<file path="config.mk">
export PLATFORM = asap7
export DESIGN_NAME = button_event_fsm
export DESIGN_NICKNAME = d
export VERILOG_FILES = /design/src/rtl/button_event_fsm.sv
export SDC_FILE = /design/constraint.sdc
export NUM_CORES = 1
export LEC_CHECK = 0
export ABC_CLOCK_PERIOD_IN_PS = 330
export BUFFER_PORTS_ARGS = -buffer_cell BUFx2_ASAP7_75t_R
export CAP_MARGIN = 20
export CORE_ASPECT_RATIO = 0.5
export CORE_MARGIN = 1
export CORE_UTILIZATION = 35
export CORNER = BC
export CTS_CLUSTER_DIAMETER = 50
export DETAILED_ROUTE_END_ITERATION = 10
export SLEW_MARGIN = 15
export SYNTH_ARGS = -nofsm -noshare
export SYNTH_HDL_FRONTEND = slang
export SYNTH_SLANG_ARGS = --single-unit
</file>
<file path="constraint.sdc">
# times in ps, capacitances in fF
create_clock -name clk -period 330 [get_ports clk]
set_clock_uncertainty 10 [all_clocks]
set_input_delay 66 -clock clk [delete_from_list [all_inputs] [get_ports clk]]
set_output_delay 66 -clock clk [all_outputs]
set_load 0.5 [all_outputs]
</file>
<file path="src/rtl/button_event_fsm.sv">
// button_event_fsm
// Turns a debounced button level into single-cycle press / release /
// long-press / auto-repeat events plus a "held" level. Edge detection
// runs every cycle; event generation is gated by enable.

module button_event_fsm #(
  parameter int unsigned CLK_FREQ_HZ   = 12000000,
  parameter int unsigned LONG_PRESS_MS = 500,
  parameter int unsigned REPEAT_MS     = 100
) (
  input  logic clk,
  input  logic rst,
  input  logic btn_in,
  input  logic enable,
  output logic press_pulse,
  output logic release_pulse,
  output logic long_pulse,
  output logic repeat_pulse,
  output logic step_pulse,
  output logic held
);

  // Cycle counts computed in 64 bits: the default clock times the
  // millisecond values overflows 32-bit arithmetic.
  localparam longint unsigned LC   = (64'(CLK_FREQ_HZ) * 64'(LONG_PRESS_MS)) / 64'd1000;
  localparam longint unsigned RC   = (64'(CLK_FREQ_HZ) * 64'(REPEAT_MS)) / 64'd1000;
  localparam longint unsigned MAXC = (LC > RC) ? LC : RC;
  localparam int              CW   = (MAXC > 64'd1) ? $clog2(MAXC) : 1;

  // Terminal counts: the counter starts at 0 on entry, so the event fires
  // when it reaches N-1, i.e. exactly N cycles after the state was entered.
  localparam logic [CW-1:0] L_TC = CW'(LC - 64'd1);
  localparam logic [CW-1:0] R_TC = CW'(RC - 64'd1);

  typedef enum logic [1:0] {
    S_IDLE   = 2'd0,
    S_HOLD   = 2'd1,
    S_REPEAT = 2'd2
  } state_e;

  state_e        state_q, state_d;
  logic          btn_q;
  logic [CW-1:0] cnt_q, cnt_d;

  logic press_q,   press_d;
  logic release_q, release_d;
  logic long_q,    long_d;
  logic repeat_q,  repeat_d;
  logic step_q,    step_d;

  logic rise, fall;
  logic l_done, r_done;

  // Edge detect against the previous sample; independent of enable so a
  // button already down when enable rises does not look like a new press.
  assign rise   = btn_in & ~btn_q;
  assign fall   = ~btn_in & btn_q;
  assign l_done = (cnt_q == L_TC);
  assign r_done = (cnt_q == R_TC);

  // State, counter, edge-detect history and registered pulse outputs.
  always_ff @(posedge clk or posedge rst) begin
    if (rst) begin
      state_q   <= S_IDLE;
      btn_q     <= 1'b0;
      cnt_q     <= '0;
      press_q   <= 1'b0;
      release_q <= 1'b0;
      long_q    <= 1'b0;
      repeat_q  <= 1'b0;
      step_q    <= 1'b0;
    end else begin
      state_q   <= state_d;
      btn_q     <= btn_in;
      cnt_q     <= cnt_d;
      press_q   <= press_d;
      release_q <= release_d;
      long_q    <= long_d;
      repeat_q  <= repeat_d;
      step_q    <= step_d;
    end
  end

  // Next state and counter. Priority: enable low, then release, then
  // terminal count. The counter is cleared on every transition and at
  // every terminal count, so it never wraps.
  always_comb begin
    state_d = state_q;
    cnt_d   = '0;
    if (!enable) begin
      state_d = S_IDLE;
    end else begin
      case (state_q)
        S_IDLE: begin
          if (rise) state_d = S_HOLD;
        end
        S_HOLD: begin
          if (fall) begin
            state_d = S_IDLE;
          end else if (l_done) begin
            state_d = S_REPEAT;
          end else begin
            cnt_d = cnt_q + 1'b1;
          end
        end
        S_REPEAT: begin
          if (fall) begin
            state_d = S_IDLE;
          end else if (!r_done) begin
            cnt_d = cnt_q + 1'b1;
          end
        end
        default: state_d = S_IDLE;
      endcase
    end
  end

  // Pulse values for the next cycle; all default low, and enable low
  // suppresses everything including the release event.
  always_comb begin
    press_d   = 1'b0;
    release_d = 1'b0;
    long_d    = 1'b0;
    repeat_d  = 1'b0;
    if (enable) begin
      case (state_q)
        S_IDLE: begin
          press_d = rise;
        end
        S_HOLD: begin
          release_d = fall;
          long_d    = ~fall & l_done;
        end
        S_REPEAT: begin
          release_d = fall;
          repeat_d  = ~fall & r_done;
        end
        default: ;
      endcase
    end
    step_d = press_d | repeat_d;
  end

  assign press_pulse   = press_q;
  assign release_pulse = release_q;
  assign long_pulse    = long_q;
  assign repeat_pulse  = repeat_q;
  assign step_pulse    = step_q;
  assign held          = (state_q == S_HOLD) || (state_q == S_REPEAT);

endmodule

</file>
-- Yosys cells after proc, flatten, opt, wreduce, memory -nomap -nowiden
Cells that the tools add are included.
- $add $sub $neg: 1
- multiply operators: 0
- div/mod/pow operators: 0
- $lt $le $gt $ge: 0
- equal/unequal tests: 7
- shift-type cells: 0
- multiplexer cells: 20
- bitwise operators: 8
- reduce and logical (&&, ||, !) cells: 4
- operators with widths (kind ; count):
    $mux 23 ; 5
    $pmux 23 s2 ; 1
    $add 23x1->23 const B ; 1
    $eq 23x21->1 const B ; 1
    $eq 23x23->1 const B ; 1
    $mux 2 ; 5
    $mux 1 ; 8
    $ne 3x3->1 const B ; 2
    $pmux 2 s3 ; 1
    $and 1x1->1 ; 4
    $ne 4x4->1 const B ; 1
    $not 1->1 ; 3
    $reduce_and 3->1 ; 1
    $eq 2x1->1 const B ; 1
    $eq 2x2->1 const B ; 1
    $logic_not 2->1 ; 1
    $reduce_or 2->1 ; 1
    $logic_or 1x1->1 ; 1
    $or 1x1->1 ; 1
- register bits after elaboration: 31
- latch bits: 0
- bits in writable memories: 0
- ROM bits: 0
- bits of input ports: 4
- output and inout port bits: 6
- memories: 0

-- Logic depth before layout (Yosys ltp)
Gate-level depths: netlist of run 1.
- depth in word-level cells: 7
- gate-level depth with buffers: 7
- mapped depth without buffers: 5

-- Worst setup path after synthesis of run 1
Ideal clock, no wire load.
- path kind: register to register
- from: register cnt_q[0]
- to: register cnt_q[16]
- setup time: 14.5 ps
- arrival time: 217.8 ps
- data required time: 305.5 ps
- slack: 87.7 ps
- cell stages (with the launch flop): 7
- period minus slack after synthesis: 242.3 ps
- path through: DFFASRHQNx1 -> OR4x1 -> OR4x1 -> BUFx2 -> OR4x1 -> XOR2x2 -> AND2x4
- word-level cells in the longest chain between the ends: 5
- elaborated cells on any way between the ends: 9
- those cells by class: add/sub: 1; eq/ne: 2; mux: 6
- RTL lines (what ; RTL line ; text):
    start, declared ; 43 ; logic [CW-1:0] cnt_q, cnt_d;
    start signal, assigned ; 75 ; cnt_q <= cnt_d;
    $add 23x1->23 (tied with other cells) ; 103, 110 ;
    $mux 23 (on tied branches) ; 109, 100 ;
    $mux 23 (on tied branches) ; 107, 98 ;
    $pmux 23 s2 * ; 93 ; case (state_q)
    $mux 23 * ; 90 ; if (!enable) begin
    named net cnt_d[16] ; 43 ;
The timed path passes the listed nets; every way through them passes the cells marked *.
A chain may end at the register's enable or synchronous reset.

-- Worst setup path after layout of run 1
- from: register cnt_q[0]
- to: register cnt_q[11]
The elaborated chain is that of the path after synthesis.

==> results.cfg, run 1 <==
[place]
gp_congestion = 0.518
portBuffers = 9
dp_hpwl_um = 252

[worst_setup_path]
worstPathArrival_ps = 304
critPathRequiredTime_ps = 355
cp_common_cell = OR4x1
start_kind = register
cp-end-kind = register
crit_path_max_fanout = 23
crit_path_max_incr_delay_ps = 57
cpMaxStageDelayCell = DFFASRHQNx1
worstPathCellList = OR3x2 -> OR4x1 -> OR4x1 -> AO32x2 -> OA211x2
critical_path_class = register to register

[clock_tree]
clk_latency_ps = 41
clockBufferDepth = 2
clockRootBuffer = BUFx4
postCtsSetupRepairBufs = 0
cts_sinks = 31
cts_max_level = 2
cts-resized-gates = 0
clk_pin_slew_worst_paths_ps = 15
hold_buffers = 0
cts_tree = done
cts_buffers = 5

[logic_synthesis]
synth_cells = 143
synth.top_cell.area_share_pct = 51.1
yosysWarningCount = 1
synth_largest_area_cell = DFFASRHQNx1
avgSynthCellArea_sq_um = 0.161
ys_seq_elements = 31
synth_area_leaders = DFFASRHQNx1 51%, OR4x1 6.2%, AND3x2 5.3%, AND2x4 5.1%, XOR2x2 4.2%
synth_cell_types = 26
seq_area_frac_synth_pct = 51.1
syn-cell-area_sq_um = 23.0

[layout]
drive_gt1_share_pct = 32.4
fillers = 295
fin_nets = 189
area_growth_pct = 15.9
multi_input_area_sq_um = 10.2
register_area_sq_um = 11.8
final_cell_mix = 31 x DFFASRHQNx1, 31 x TIEHIx1, 14 x INVx1, 14 x OR4x1, 12 x AND3x2
diodes = 0

[drt]
drt-total-wl_um = 351
drt_iter0_drc = 16
drt-pass1-iter-count = 2
vias = 1467
dr_wl_m3_um = 164
ant_nets = 0
vias_per_cell = 6.52
wl_m2_um = 153
route.detailed.drc = 0
dr_wl_m4_um = 23
drt-wirelength-per-cell_um = 1.56

[timing]
setup_violations = 0
hold_violations = 0
rsz0062_at_grt = false
max_freq_ghz = 3.58
tightest_slew_ps = 190
relSlewSlack_pct = 40.6
finalCriticalPeriod_ps = 279
fin_crit_sh_pct = 84.5
maxSlewViolCount = 0
finalSetupTns_ps = 0

[power]
pwr_density_cell_mw_per_mm2 = 7940
intPower_mw = 0.154
power_mw = 0.212
p_seq_share_pct = 38.4
switchingPower_mw = 0.0576
ir_drop_mv = 2.55
p_clk_share_pct = 55.1
pwr-share-comb_pct = 6.5
power_leakage_nw = 11.8
p_sw_share_pct = 27.2

[job]
maxCapViolations = 0

[floorplan]
io_pins = 10
initial_core_util_pct = 37.4
die-area_sq_um = 104
die_x_um = 13.5
rows = 20
core_area_sq_um = 61.5
die_h_um = 7.73

[run_status]
status = finished, final reports clean

[global_route]
grt_max_degree = 32
gr-total-overflow = 0
grt_pass1_wl_um = 594
grt_use_total_pct = 4.50
grt_pass1_vias = 1328

[hold_path]
hp-class = input pin to register
layer usage:
layer	up-vias	track usage, %	share of wire (%)
M1	543	-	-
M2	854	10.1	44
M3	60	8.43	47
M4	10	1.77	6.6
M5	0	1.86	2.6
M6	0	0	0
M7	-	0	0
kinds of logic after synthesis:
group           share of synthesized area (%)
compound gates                           7.93
xor+xnor                                 4.88
simple gates                             31.5
flops                                    51.1
buf+inv                                  4.44
other cells                             0.190
critical path: cells and delay by family, from the launching register on:
| kind | cells | cell delay (ps) |
|---|---|---|
| AO/OA/AOI/OAI | 2 | 97 |
| flip-flops | 1 | 57 |
| AND/OR/NAND/NOR | 3 | 103 |
layout make-up:
type	count	share of cell area (%)
repair buffers	9	2.46
clock buffers	7	3.45
tie cells	31	5.09
well taps	40	4.38
inverters	14	2.30
flip-flops and latches	31	44.1
multi-input cells	93	38.2
cells in the mapped netlist (all sizes together):
master / number
OR3: 9
OR5: 1
OAI21: 8
XOR2: 6
NAND3: 1
OA211: 4
NAND2: 8
AND3: 17
BUF: 4
AO32: 1
TIEHI: 1
OR2: 5
INV: 14
AO21: 1
NOR2: 1
DFFASRHQN: 31
XNOR2: 1
OR4: 14
AND2: 12
NOR3: 2
OA21: 2
flip-flops by register name (all words and copies together) (netlist names):
signal	cells
state_q	2
release_pulse	1
long_pulse	1
cnt_q	23
press_pulse	1
repeat_pulse	1
btn_q	1
step_pulse	1
worst paths after layout:
| check | startpoint | depth (start not counted) | end | slack, ps |
|---|---|---|---|---|
| setup / recovery | cnt_q[0]$_DFF_PP0_ | 5 | cnt_q[11]$_DFF_PP0_ | 51 |
| hold / removal | btn_in | 1 | btn_q$_DFF_PP0_ | 17 |
| setup reg to reg | cnt_q[0]$_DFF_PP0_ | 5 | cnt_q[11]$_DFF_PP0_ | 51 |
| hold reg to reg | cnt_q[21]$_DFF_PP0_ | 2 | cnt_q[21]$_DFF_PP0_ | 42 |
| max in group asynchronous | rst | 2 | cnt_q[13]$_DFF_PP0_ | 219 |
| min in group asynchronous | rst | 2 | cnt_q[2]$_DFF_PP0_ | 64 |
through the flow:
| stage | utilization [%] | cell area [sq um] | hold WS (ps) | cells | worst slack, ps |
|---|---|---|---|---|---|
| floorplan | - | 24.3 | 36.1 | 173 | 87.7 |
| global placement | 41.8 | 25.7 | 40.8 | 218 | 61.6 |
| detailed placement | 41.8 | 25.7 | 40.7 | 218 | 55.4 |
| CTS | 43.3 | 26.6 | 17.0 | 225 | 52.8 |
| global route | 43.3 | 26.6 | 16.4 | 225 | 45.2 |
| finish | 43.3 | 26.6 | 17.1 | 225 | 51.0 |
power groups by stage:
stage / clock (mW) / sequential (mW) / combinational, mW
floorplan: 0 / 0.0832 / 0.0113
global placement: 0 / 0.0833 / 0.0135
detailed placement: 0 / 0.0834 / 0.0136
CTS: 0.118 / 0.0813 / 0.0136
global route: 0.122 / 0.0813 / 0.0146
finish: 0.117 / 0.0812 / 0.0137
(Power assumes the default switching activity.)
==> inputs of run 2 (changes only) <==
ABC_CLOCK_PERIOD_IN_PS = 288   (was 330)
clock period = 288 ps   (was 330 ps; I/O delays follow)
==> run 2 against run 1 <==
Against the previous run: clock power increased by 21%; global-route usage grew 0.26 points; worst hold slack worse by 8.5 ps; non-clock buffer count increased by 6; total power is 19% higher; count of clock-buffer cells in the layout is the same; first-iteration DRC count rose to 2.6 times the previous value; sequential power grew 14%; sequential cell count unchanged; combinational power increased by 23%; via count is 0.55% lower.
==> results.cfg, run 2 (same netlist as run 1, synthesis figures left out) <==
[clock_tree]
cts_sinks = 31
clockRootBuffer = BUFx4
postCtsSetupRepairBufs = 0
cts_tree = done
clk_pin_slew_worst_paths_ps = 16
clk_latency_ps = 41
cts_max_level = 2
cts-resized-gates = 0
cts_buffers = 5
clockBufferDepth = 2
hold_buffers = 0

[power]
p_seq_share_pct = 36.9
ir_drop_mv = 2.54
pwr_density_cell_mw_per_mm2 = 9220
intPower_mw = 0.179
switchingPower_mw = 0.0723
p_sw_share_pct = 28.8
power_leakage_nw = 12.6
pwr-share-comb_pct = 6.7
p_clk_share_pct = 56.4

[worst_setup_path]
critPathLaunch = cnt_q[1]$_DFF_PP0_
cpMaxStageDelayCell = DFFASRHQNx1
cp-end-kind = register
reg2reg_to = cnt_q[11]$_DFF_PP0_
worstPathCellList = OR3x2 -> OR4x1 -> OR4x1 -> AO32x2 -> OA211x2
cp_top_family = simple AND/OR/NAND/NOR gates
r2r_cells = 5
worstPathArrival_ps = 289
critPathRequiredTime_ps = 314
crit_path_max_incr_delay_ps = 53
r2r_slack_ps = 25
start_kind = register
r2r_start = cnt_q[1]$_DFF_PP0_
crit_path_max_fanout = 18
path_buf_inv = 0
cp_common_cell = OR4x1
critical_path_class = register to register

[drt]
dr_wl_m3_um = 164
vias_per_cell = 6.29
drt_iter0_drc = 42
route.detailed.drc = 0
dr_wl_m4_um = 30
drt-total-wl_um = 371
ant_nets = 0
vias = 1459
drt-pass1-iter-count = 3
wl_m2_um = 165
drt-wirelength-per-cell_um = 1.60

[floorplan]
die-area_sq_um = 104
die_h_um = 7.73
io_pins = 10
rows = 20
initial_core_util_pct = 37.4
core_area_sq_um = 61.5
die_x_um = 13.5

[timing]
setup_violations = 0
finalCriticalPeriod_ps = 263
fin_crit_sh_pct = 91.3
maxSlewViolCount = 0
relSlewSlack_pct = 70.3
tightest_slew_ps = 95.0
finalSetupTns_ps = 0
rsz0062_at_grt = false
hold_violations = 0
max_freq_ghz = 3.80

[layout]
postLayoutCoreUtil_pct = 44.3
fin_nets = 195
drive_gt1_share_pct = 34.9
largestRegisters = cnt_q: 23 flops, state_q: 2 flops
diodes = 0
regMostFlops = cnt_q
area_growth_pct = 18.5
final_cell_mix = 31 x DFFASRHQNx1, 31 x TIEHIx1, 14 x INVx1, 14 x OR4x1, 12 x AND3x2
largest_register_ffs = 23

[hold_path]
hold_end = btn_q$_DFF_PP0_
hp-class = input pin to register
holdCritStartpoint = btn_in
holdPathStages = 1

[global_route]
grt_pass1_vias = 1340
grt_use_total_pct = 4.76
grt_pass1_wl_um = 620
gr-total-overflow = 0
grt_max_degree = 19

[job]
maxCapViolations = 0

[place]
dp_hpwl_um = 274
gp_congestion = 0.534
portBuffers = 9

[run_status]
status = finished, final reports clean
[run 2: cell types whose count changed in the layout (fill, tap and decap cells not counted), sizes merged]
cell / previous run / this run
BUF: 16 / 22
INV: 14 / 15
[run 2: area by class of cell]
type | count | area, sq um
tie | 31 | 1.36
inverter | 14 | 0.612
fill | 303 | 34.3
clock buffer | 7 | 0.919
multi-input combinational | 93 | 10.2
tap | 40 | 1.17
sequential | 31 | 11.8
clock inverter | 1 | 0.0729
timing repair buffer | 15 | 1.18
[run 2: power by group through the flow]
stage / registers (mW) / clock network [mW] / logic (mW)
2_1_floorplan: 0.0953 / 0 / 0.0129
3_3_place_gp: 0.0952 / 0 / 0.0167
3_5_place_dp: 0.0952 / 0 / 0.0169
5_1_grt: 0.0927 / 0.148 / 0.0181
4_1_cts: 0.0927 / 0.143 / 0.0169
6_report: 0.0927 / 0.142 / 0.0168
[run 2: metrics by stage]
stage	power, mW	instances	hold slack (ps)	worst slack (ps)	area, sq um
global route	0.259	232	7.42	21.2	27.2
global placement	0.112	224	40.6	33.2	26.2
CTS	0.253	232	7.90	28.3	27.2
detailed placement	0.112	224	40.8	29.9	26.2
floorplan	0.108	173	36.1	45.7	24.3
finish	0.251	232	8.59	25.1	27.2
[run 2: worst max path at each step]
stage | end | depth (start not counted)
6_report | cnt_q[11]$_DFF_PP0_ | 5
5_1_grt | cnt_q[11]$_DFF_PP0_ | 5
4_1_cts | cnt_q[11]$_DFF_PP0_ | 5
3_5_place_dp | cnt_q[1]$_DFF_PP0_ | 6
3_3_place_gp | cnt_q[1]$_DFF_PP0_ | 6
2_1_floorplan | cnt_q[16]$_DFF_PP0_ | 6
[run 2: metal layers]
metal	global-route usage [%]	share of wire [%]
M7	0	0
M6	0	0
M5	1.78	2.7
M4	1.89	8.1
M3	8.33	44
M2	11.5	44
